File: config.mk
export PLATFORM = asap7
export DESIGN_NAME = clcd_write_arbiter
export DESIGN_NICKNAME = d
export VERILOG_FILES = /design/src/rtl/clcd_pkg.sv /design/src/rtl/clcd_rr_arb2.sv /design/src/rtl/clcd_write_arbiter.sv
export SDC_FILE = /design/constraint.sdc
export NUM_CORES = 1
export LEC_CHECK = 0
export BUFFER_PORTS_ARGS = -buffer_cell BUFx2_ASAP7_75t_R
export CORE_UTILIZATION = 50
export CORNER = WC
export DETAILED_ROUTE_END_ITERATION = 10
export PLACE_DENSITY_LB_ADDON = 0.2
export SETUP_SLACK_MARGIN = 2.0
export SLEW_MARGIN = 5
export SYNTH_ARGS = -nofsm -noshare
export SYNTH_HDL_FRONTEND = slang
export SYNTH_SLANG_ARGS = --single-unit
File: constraint.sdc
# times in ps, capacitances in fF
create_clock -name clk -period 570 [get_ports clk]
set_input_delay 114 -clock clk [delete_from_list [all_inputs] [get_ports clk]]
set_output_delay 114 -clock clk [all_outputs]
set_load 1 [all_outputs]
File: src/rtl/clcd_pkg.sv
// Shared definitions for the character-LCD write arbiter: state encoding,
// HD44780 command bytes, the registered bus record and the set-address helper.
package clcd_pkg;

    localparam logic [2:0] S_WAIT  = 3'd0;
    localparam logic [2:0] S_FSET  = 3'd1;
    localparam logic [2:0] S_DON   = 3'd2;
    localparam logic [2:0] S_EMODE = 3'd3;
    localparam logic [2:0] S_CLR   = 3'd4;
    localparam logic [2:0] S_IDLE  = 3'd5;
    localparam logic [2:0] S_ADDR  = 3'd6;
    localparam logic [2:0] S_DATA  = 3'd7;

    localparam logic [7:0] CLCD_FSET    = 8'h38;
    localparam logic [7:0] CLCD_DON     = 8'h0C;
    localparam logic [7:0] CLCD_EMODE   = 8'h06;
    localparam logic [7:0] CLCD_CLR     = 8'h01;
    localparam logic [7:0] CLCD_SETADDR = 8'h80;
    localparam logic [7:0] CLCD_LINE2   = 8'h40;

    typedef struct packed {
        logic       e;
        logic       rs;
        logic       rw;
        logic [7:0] data;
    } clcd_bus_t;

    function automatic logic [7:0] clcd_addr_cmd(input logic row, input logic [3:0] col);
        return CLCD_SETADDR | (row ? CLCD_LINE2 : 8'h00) | {4'h0, col};
    endfunction

endpackage

File: src/rtl/clcd_rr_arb2.sv
// Two-way round-robin arbiter: combinational grant, registered pointer holding
// the last granted requester (a tie goes to the requester that is not the pointer).
module clcd_rr_arb2
    import clcd_pkg::*;
(
    input  logic       clk,
    input  logic       resetn,
    input  logic [1:0] req,
    input  logic       en,
    output logic [1:0] gnt,
    output logic       gnt_idx
);

    logic ptr_r;

    // grant selection
    always_comb begin
        gnt     = 2'b00;
        gnt_idx = 1'b0;
        if (en) begin
            case (req)
                2'b01: begin gnt = 2'b01; gnt_idx = 1'b0; end
                2'b10: begin gnt = 2'b10; gnt_idx = 1'b1; end
                2'b11: begin
                    if (ptr_r) begin
                        gnt = 2'b01; gnt_idx = 1'b0;
                    end else begin
                        gnt = 2'b10; gnt_idx = 1'b1;
                    end
                end
                default: begin gnt = 2'b00; gnt_idx = 1'b0; end
            endcase
        end else begin
            gnt     = 2'b00;
            gnt_idx = 1'b0;
        end
    end

    // pointer remembers the last winner; reset value lets requester 0 win the first tie
    always_ff @(posedge clk or negedge resetn) begin
        if (!resetn) begin
            ptr_r <= 1'b1;
        end else if (gnt != 2'b00) begin
            ptr_r <= gnt_idx;
        end else begin
            ptr_r <= ptr_r;
        end
    end

endmodule

File: src/rtl/clcd_write_arbiter.sv
// Character-LCD bus owner: power-up init, then arbitrated single-character writes.
// Optional macro CLCD_ADDR_SKIP_EN skips set-address when the target equals the cursor.
module clcd_write_arbiter
    import clcd_pkg::*;
#(
    parameter int unsigned INIT_WAIT  = 70,
    parameter int unsigned CMD_CYCLES = 30,
    parameter int unsigned CLR_CYCLES = 200,
    parameter int unsigned WR_CYCLES  = 4
) (
    input  logic        clk,
    input  logic        resetn,
    input  logic [1:0]  req,
    input  logic [1:0]  req_row,
    input  logic [7:0]  req_col,
    input  logic [15:0] req_char,
    output logic [1:0]  ack,
    output logic        init_done,
    output logic        busy,
    output logic        LCD_E,
    output logic        LCD_RS,
    output logic        LCD_RW,
    output logic [7:0]  LCD_DATA
);

    logic [2:0] state_r, state_nx_s;
    logic [7:0] cnt_r, cnt_nx_s, len_s;
    logic       done_s, gnt_en_s, grant_s, hit_s;
    logic [1:0] gnt_s;
    logic       gnt_idx_s;
    logic       win_row_s, row_nx_s, lat_row_r;
    logic [3:0] win_col_s, col_nx_s, lat_col_r;
    logic [7:0] win_char_s, char_nx_s, lat_char_r;
    logic       who_nx_s, lat_who_r;
    clcd_bus_t  bus_nx_s, bus_r;
    logic [1:0] ack_nx_s, ack_r;
    logic       init_done_r, busy_r;

    // no grant while ack is showing, so the finished requester gets a cycle to drop req
    assign gnt_en_s = (state_r == S_IDLE) && (ack_r == 2'b00);

    clcd_rr_arb2 u_arb (
        .clk     (clk),
        .resetn  (resetn),
        .req     (req),
        .en      (gnt_en_s),
        .gnt     (gnt_s),
        .gnt_idx (gnt_idx_s)
    );

    assign grant_s    = (gnt_s != 2'b00);
    assign win_row_s  = gnt_idx_s ? req_row[1]     : req_row[0];
    assign win_col_s  = gnt_idx_s ? req_col[7:4]   : req_col[3:0];
    assign win_char_s = gnt_idx_s ? req_char[15:8] : req_char[7:0];
    assign row_nx_s   = grant_s ? win_row_s  : lat_row_r;
    assign col_nx_s   = grant_s ? win_col_s  : lat_col_r;
    assign char_nx_s  = grant_s ? win_char_s : lat_char_r;
    assign who_nx_s   = grant_s ? gnt_idx_s  : lat_who_r;

`ifdef CLCD_ADDR_SKIP_EN
    logic [6:0] cursor_r;
    logic       cursor_vld_r;

    assign hit_s = cursor_vld_r && (cursor_r == {win_row_s, 2'b00, win_col_s});

    // DDRAM cursor shadow: loaded by set-address, advanced by each data write
    always_ff @(posedge clk or negedge resetn) begin
        if (!resetn) begin
            cursor_r     <= 7'd0;
            cursor_vld_r <= 1'b0;
        end else if (state_r == S_CLR) begin
            cursor_r     <= 7'd0;
            cursor_vld_r <= 1'b0;
        end else if ((state_r == S_ADDR) && done_s) begin
            cursor_r     <= {lat_row_r, 2'b00, lat_col_r};
            cursor_vld_r <= 1'b1;
        end else if ((state_r == S_DATA) && done_s) begin
            cursor_r     <= cursor_r + 7'd1;
            cursor_vld_r <= cursor_vld_r;
        end else begin
            cursor_r     <= cursor_r;
            cursor_vld_r <= cursor_vld_r;
        end
    end
`else
    assign hit_s = 1'b0;
`endif

    // length of the current state, timed by the single shared counter
    always_comb begin
        case (state_r)
            S_WAIT:                 len_s = 8'(INIT_WAIT);
            S_FSET, S_DON, S_EMODE: len_s = 8'(CMD_CYCLES);
            S_CLR:                  len_s = 8'(CLR_CYCLES);
            S_ADDR, S_DATA:         len_s = 8'(WR_CYCLES);
            default:                len_s = 8'd1;
        endcase
        done_s = (cnt_r == (len_s - 8'd1));
    end

    // state sequencing
    always_comb begin
        state_nx_s = state_r;
        case (state_r)
            S_WAIT:  if (done_s) state_nx_s = S_FSET;  else state_nx_s = S_WAIT;
            S_FSET:  if (done_s) state_nx_s = S_DON;   else state_nx_s = S_FSET;
            S_DON:   if (done_s) state_nx_s = S_EMODE; else state_nx_s = S_DON;
            S_EMODE: if (done_s) state_nx_s = S_CLR;   else state_nx_s = S_EMODE;
            S_CLR:   if (done_s) state_nx_s = S_IDLE;  else state_nx_s = S_CLR;
            S_IDLE:  if (grant_s) state_nx_s = hit_s ? S_DATA : S_ADDR; else state_nx_s = S_IDLE;
            S_ADDR:  if (done_s) state_nx_s = S_DATA;  else state_nx_s = S_ADDR;
            S_DATA:  if (done_s) state_nx_s = S_IDLE;  else state_nx_s = S_DATA;
            default: state_nx_s = S_WAIT;
        endcase
        if ((state_nx_s != state_r) || (state_r == S_IDLE)) begin
            cnt_nx_s = 8'd0;
        end else begin
            cnt_nx_s = cnt_r + 8'd1;
        end
    end

    // bus drive for the upcoming cycle, so the registered pins line up with the state
    always_comb begin
        bus_nx_s.e    = 1'b0;
        bus_nx_s.rs   = 1'b0;
        bus_nx_s.rw   = 1'b1;
        bus_nx_s.data = 8'h00;
        case (state_nx_s)
            S_FSET:  bus_nx_s.data = CLCD_FSET;
            S_DON:   bus_nx_s.data = CLCD_DON;
            S_EMODE: bus_nx_s.data = CLCD_EMODE;
            S_CLR:   bus_nx_s.data = CLCD_CLR;
            S_ADDR:  bus_nx_s.data = clcd_addr_cmd(row_nx_s, col_nx_s);
            S_DATA:  begin bus_nx_s.rs = 1'b1; bus_nx_s.data = char_nx_s; end
            default: bus_nx_s.data = 8'h00;
        endcase
        if ((state_nx_s != S_WAIT) && (state_nx_s != S_IDLE)) begin
            bus_nx_s.rw = 1'b0;
            bus_nx_s.e  = (cnt_nx_s == 8'd1);
        end else begin
            bus_nx_s.rw = 1'b1;
            bus_nx_s.e  = 1'b0;
        end
        if ((state_r == S_DATA) && (state_nx_s == S_IDLE)) begin
            ack_nx_s = lat_who_r ? 2'b10 : 2'b01;
        end else begin
            ack_nx_s = 2'b00;
        end
    end

    // state, counter, latched payload and registered outputs
    always_ff @(posedge clk or negedge resetn) begin
        if (!resetn) begin
            state_r     <= S_WAIT;
            cnt_r       <= 8'd0;
            lat_row_r   <= 1'b0;
            lat_col_r   <= 4'd0;
            lat_char_r  <= 8'h00;
            lat_who_r   <= 1'b0;
            bus_r       <= '{e: 1'b0, rs: 1'b0, rw: 1'b1, data: 8'h00};
            ack_r       <= 2'b00;
            init_done_r <= 1'b0;
            busy_r      <= 1'b1;
        end else begin
            state_r     <= state_nx_s;
            cnt_r       <= cnt_nx_s;
            lat_row_r   <= row_nx_s;
            lat_col_r   <= col_nx_s;
            lat_char_r  <= char_nx_s;
            lat_who_r   <= who_nx_s;
            bus_r       <= bus_nx_s;
            ack_r       <= ack_nx_s;
            init_done_r <= init_done_r | ((state_r == S_CLR) && (state_nx_s == S_IDLE));
            busy_r      <= (state_nx_s != S_IDLE);
        end
    end

    assign ack       = ack_r;
    assign init_done = init_done_r;
    assign busy      = busy_r;
    assign LCD_E     = bus_r.e;
    assign LCD_RS    = bus_r.rs;
    assign LCD_RW    = bus_r.rw;
    assign LCD_DATA  = bus_r.data;

endmodule
==> results_dict.tcl, run 1 <==
set metrics [dict create \
    status "finished clean" \
    fin_crit_sh_pct 98.5 \
    dieArea_sq_um 104 \
    grt_pass1_wl_mm 1.04 \
    holdWs_ps 49.9 \
    tightest_slew_ps 172 \
    firstDrtPassIters 3 \
    portBuffers 44 \
    dpl_cell_area_sq_um 40.3 \
    relSlewSlack_pct 46.1 \
    drt_wl_total_um 627 \
    max-cap-violations 0 \
    route.detailed.drc 0 \
    utilization_pct 63.1 \
    path_class "reg -> reg" \
    period_needed_ps 561 \
    hold_violations 0 \
    vias 2452 \
    io_pins 45 \
    gr-usage-all-layers_pct 8.03 \
    clk_path_buf_depth 2 \
    slew_viol_final 0 \
    clock_latency_ps 80 \
    drt-initial-drc-count 68 \
    area_delta_synth_final_pct 24.0 \
    setup_viol 0 \
    ant_nets 0 \
    coreArea_sq_um 66.0 \
    synth_seq_area_share_pct 46.3 \
    dr_wl_m3_um 297 \
    final_area_sq_um 41.7 \
    n_antenna_cell 0 \
    viasPerCell 6.15 \
    final-seq-area_sq_um 15.5 \
    multiInputGateArea_sq_um 14.8 \
    fp.dieH_um 10.2 \
    cts_sinks 41 \
    p_leak_uw 0.498 \
    final_common_cell "BUFx2" \
    wl_per_cell_um 1.57 \
    synthesis.area_sq_um 33.6 \
    ys_ff_latch 41 \
    worstHoldPathType "in -> async" \
    gr-total-overflow 0 \
    syn_inst 237 \
    clk_pin_slew_ps 56 \
    busiest_layer "M2" \
    path_max_fanout 8 \
    ys_types 38 \
    start_util_pct 50.9 \
    m4_usage_pct 2.90 \
    drt-m2-wl_um 220 \
    nNetsFinal 368 \
    syn_area_per_cell_sq_um 0.142 \
    rows 30 \
    synth-warning-count 1 \
    cts_buffers 5 \
    cts_tree "done" \
    layout_common_cells "BUFx2 (64), DFFASRHQNx1 (41), TIEHIx1 (41), INVx1 (41), NAND2x1 (22)" \
    grtUsagem3_pct 15.3 \
    ir_drop_uv 1050 \
    clock-root-buffer "BUFx2" \
    nFillCells 356 \
    grt_pass1_vias 2275 \
    fmax_mhz 1780 \
    end_kind "flop" \
    cts_max_level 2 \
    dpl.hpwl_um 490 \
    m4WireLength_um 81 \
    cp.required_ps 647 \
    drive_gt1_share_pct 36.9 \
    grt_max_degree 29 \
    p_per_area_nw_per_um2 2140 \
    worst_clock_skew_ps 9.13 \
    grt_use_m2_pct 18.1 \
    gp_congestion 0.542 \
    die_w_um 10.2 \
    cp-start-kind "flop" \
    cp_data_arrival_time_ps 638 \
]
[power breakdown]
part / switching [uW] / leakage [uW] / total (uW) / internal (uW)
clock: 20.5 / 0.0100 / 34.0 / 13.6
sequential: 0 / 0.104 / 47.8 / 47.7
combinational: 4.24 / 0.385 / 7.43 / 2.81
[per-layer routing]
layer  vias to the layer above  share of wire (%)
M1                         953                  -
M2                        1296                 35
M3                         174                 47
M4                          29                 13
M5                           0                4.3
M6                           0                  0
M7                           -                  0
[through the flow]
step                std cells  worst slack (ps)  TNS [ps]  power [uW]
finish                    399              8.64         0        89.3
global route              399             -1.10     -1.47        92.7
CTS                       394              5.54         0        90.1
detailed placement        385              1.47         0        56.9
global placement          385              7.85         0        56.8
floorplan                 277              2.69         0        52.4
[flip-flops by register name, indices dropped and copies added (netlist names), 2 cells and up]
register / flops
lat_char_r: 8
cnt_r: 8
ack: 2
state_r: 3
lat_col_r: 4
LCD_DATA: 8
[repair_timing]
action / in CTS / in global routing
setup endpoints to repair: 3 / 5
gates cloned: 0 / 1
hold buffers: 0 / 0
setup buffers: 1 / 4
pin swaps: 0 / 3
gates resized for setup: 2 / 3
[logic make-up after synthesis]
group | count (synthesis) | synth area share, %
XOR/XNOR | 4 | 1.91
buffers and inverters | 58 | 9.98
AND/OR/NAND/NOR | 65 | 18.5
AO/OA/AOI/OAI | 67 | 22.8
adder cells (fa/ha/maj) | 1 | 0.391
other | 1 | 0.130
flip-flops | 41 | 46.3
[critical path: stages, from the launching register on]
cell and delay, ps:
DFFASRHQNx1 126, NAND2x2 29, OR4x1 61, OR3x1 57
AO222x2 81, OA21x2 44, AO21x1 57, AO22x1 53
OA211x2 48
[cell type report]
class,count,area share [%]
Sequential cell,41,37.3
Multi-Input combinational cell,138,35.6
Timing Repair Buffer,67,12.2
Inverter,44,4.76
Tie cell,41,4.31
Tap cell,60,4.20
Clock buffer,7,1.47
Clock inverter,1,0.175
[worst paths after layout]
kind / start / to / slack [ps] / cells past startpoint
hold reg to reg: lat_char_r[3] / lat_char_r[3] / 78 / 1
hold / removal: resetn / cnt_r[6] / 50 / 1
min in group clk: lat_char_r[3] / lat_char_r[3] / 78 / 1
setup / recovery: state_r[1] / LCD_DATA[0] / 9 / 8
max in group asynchronous: resetn / state_r[2] / 361 / 2
setup reg to reg: state_r[1] / LCD_DATA[0] / 9 / 8
[Yosys cell counts]
| cell type | number | area share [%] |
|---|---|---|
| AO22x1 | 2 | 0.78 |
| OR2x2 | 3 | 0.78 |
| NOR2x1 | 4 | 1.0 |
| OR4x1 | 3 | 0.91 |
| BUFx3 | 3 | 0.78 |
| AND4x1 | 3 | 0.91 |
| OR3x1 | 8 | 2.1 |
| NOR3x1 | 1 | 0.48 |
| OA21x2 | 11 | 3.3 |
| TIEHIx1 | 1 | 0.13 |
| OA31x2 | 1 | 0.65 |
| OA211x2 | 14 | 4.9 |
| AND2x4 | 1 | 0.43 |
| NOR2x2 | 1 | 0.43 |
| AND2x2 | 7 | 1.8 |
| INVx2 | 2 | 0.35 |
| OAI21x1 | 9 | 3.1 |
| NAND3x1 | 1 | 0.48 |
| AND5x1 | 2 | 0.69 |
| AOI211x1 | 1 | 0.52 |
| NAND2x1 | 22 | 5.7 |
| OR5x1 | 2 | 0.69 |
| NAND2x2 | 1 | 0.43 |
| AND3x1 | 6 | 1.6 |
| DFFASRHQNx1 | 41 | 46 |
| BUFx4f | 1 | 0.35 |
| BUFx2 | 6 | 1.3 |
| MAJx2 | 1 | 0.39 |
| XOR2x2 | 1 | 0.48 |
| AO22x2 | 1 | 0.43 |
| AOI21x1 | 14 | 4.9 |
| AO32x1 | 2 | 0.69 |
| BUFx6f | 4 | 1.7 |
| AO221x1 | 1 | 0.43 |
| XNOR2x2 | 3 | 1.4 |
| INVx1 | 42 | 5.5 |
| AO222x2 | 1 | 0.52 |
| AO21x1 | 10 | 2.6 |
Power figures use the tool's default switching activity.
==> inputs of run 2 (changes only) <==
==> constraint.sdc (replaced) <==
# times in ps, capacitances in fF
create_clock -name clk -period 570 [get_ports clk]
set_input_delay 28.5 -clock clk [delete_from_list [all_inputs] [get_ports clk]]
set_output_delay 28.5 -clock clk [all_outputs]
set_load 1 [all_outputs]
==> results_dict.tcl, run 2 (same netlist as run 1, synthesis figures left out) <==
set metrics [dict create \
    status "finished clean" \
    path_class "reg -> reg" \
    cts_tree "done" \
    route.detailed.drc 0 \
    drt_wl_total_um 660 \
    relSlewSlack_pct 56.8 \
    utilization_pct 65.6 \
    dpl.hpwl_um 490 \
    crit_slowest_cell "DFFASRHQNx1" \
    clock_latency_ps 80 \
    gp_congestion 0.542 \
    drive_gt1_share_pct 40.9 \
    cpPeakStageDelay_ps 126 \
    fp.dieH_um 10.2 \
    area_delta_synth_final_pct 29.0 \
    cts_buffers 5 \
    cts_sinks 41 \
    hold_violations 0 \
    grt_max_degree 29 \
    start_util_pct 50.9 \
    nNetsFinal 391 \
    gr-total-overflow 0 \
    dieArea_sq_um 104 \
    layout_common_cells "BUFx2 (87), DFFASRHQNx1 (41), TIEHIx1 (41), INVx1 (41), NAND2x1 (22)" \
    clk_path_buf_depth 2 \
    max-cap-violations 0 \
    drt-initial-drc-count 74 \
    slew_viol_final 0 \
    tightest_slew_ps 138 \
    final_common_cell "BUFx2" \
    cp_data_arrival_time_ps 641 \
    n_antenna_cell 0 \
    wl_per_cell_um 1.56 \
    grt_pass1_vias 2347 \
    cp.required_ps 648 \
    worst_clock_skew_ps 9.08 \
    coreArea_sq_um 66.0 \
    portBuffers 44 \
    ant_nets 0 \
    ir_drop_uv 1060 \
    viasPerCell 6.03 \
    crit_chain "NAND2x2 > OR4x1 > OR3x1 > AO222x2 > OA21x2 > AO21x1 > AO22x1 > OA211x2" \
    rows 30 \
    cts_max_level 2 \
    path_max_fanout 8 \
    cp-start-kind "flop" \
    io_pins 45 \
    p_total_uw 91.4 \
    worstHoldPathType "in -> reg" \
    dp_slack_ps 1.47 \
    grt_pass1_wl_mm 1.07 \
    fmax_mhz 1780 \
    die_w_um 10.2 \
    p_per_area_nw_per_um2 2110 \
    vias 2546 \
    p_leak_uw 0.521 \
    fin_crit_sh_pct 98.6 \
    setup_viol 0 \
    gr-usage-all-layers_pct 8.25 \
    clock-root-buffer "BUFx2" \
    period_needed_ps 562 \
    firstDrtPassIters 2 \
    clk_pin_slew_ps 57 \
    end_kind "flop" \
    nFillCells 354 \
    setup_slack_ps 7.98 \
]
-- run 2: cell types whose count changed in the layout (fill, tap and decap cells not counted) --
cell	delta
BUFx2	+23
-- run 2: per-layer routing --
layer  track usage [%]  routed length (um)  vias up
M2                18.4                 226     1348
M1                   -                   -      999
M4                2.90                  86       29
M6                   0                   0        0
M5                3.27                  31        0
M7                   0                   0        -
M3                16.0                 315      170
-- run 2: worst paths after layout --
check	start	end	slack [ps]	depth (start not counted)
setup / recovery	state_r[1]	LCD_DATA[0]	8	8
hold / removal	req_col[7]	lat_col_r[3]	2	4
setup reg to reg	state_r[1]	LCD_DATA[0]	8	8
hold reg to reg	lat_char_r[3]	lat_char_r[3]	78	1
max in group asynchronous	resetn	ack[1]	431	6
min in group asynchronous	resetn	u_arb.ptr_r	22	5
-- run 2: cell type report --
| cell class | count | area, sq um | share of cell area (%) |
|---|---|---|---|
| Sequential cell | 41 | 15.5 | 35.9 |
| Timing Repair Buffer | 90 | 6.75 | 15.6 |
| Tie cell | 41 | 1.79 | 4.14 |
| Multi-Input combinational cell | 138 | 14.8 | 34.2 |
| Inverter | 44 | 1.98 | 4.58 |
| Tap cell | 60 | 1.75 | 4.04 |
| Clock buffer | 7 | 0.612 | 1.41 |
| Clock inverter | 1 | 0.0729 | 0.168 |
-- run 2: critical path, delay by kind of cell (launching register included) --
family | cells | cell delay (ps)
AOI/OAI and AO/OA | 5 | 285
DFF | 1 | 126
and+or+nand+nor | 3 | 148
-- run 2: timing repair --
| action | in CTS | in global routing |
|---|---|---|
| setup buffers | 1 | 4 |
| cloned | 0 | 1 |
| hold buffers | 13 | 10 |
| pin swaps | 0 | 3 |
| resized for setup | 2 | 3 |
| endpoints found under the setup margin | 3 | 5 |
| hold endpoints to repair | 30 | 9 |
-- run 2: through the flow --
stage                     TNS (ps)  instance area [sq um]  instances  hold slack (ps)
after floorplan                  0                   35.4        277            -14.3
after global placement           0                   40.3        385             65.4
after detailed placement         0                   40.3        385             68.4
after CTS                        0                   42.1        407            0.630
after global routing         -1.35                   43.3        422            0.154
final                            0                   43.3        422             1.70
-- run 2: power by group --
group	internal (uW)	total, uW	switching [uW]
clock network	13.6	34.2	20.6
logic	4.29	9.46	4.76
registers	47.7	47.8	0
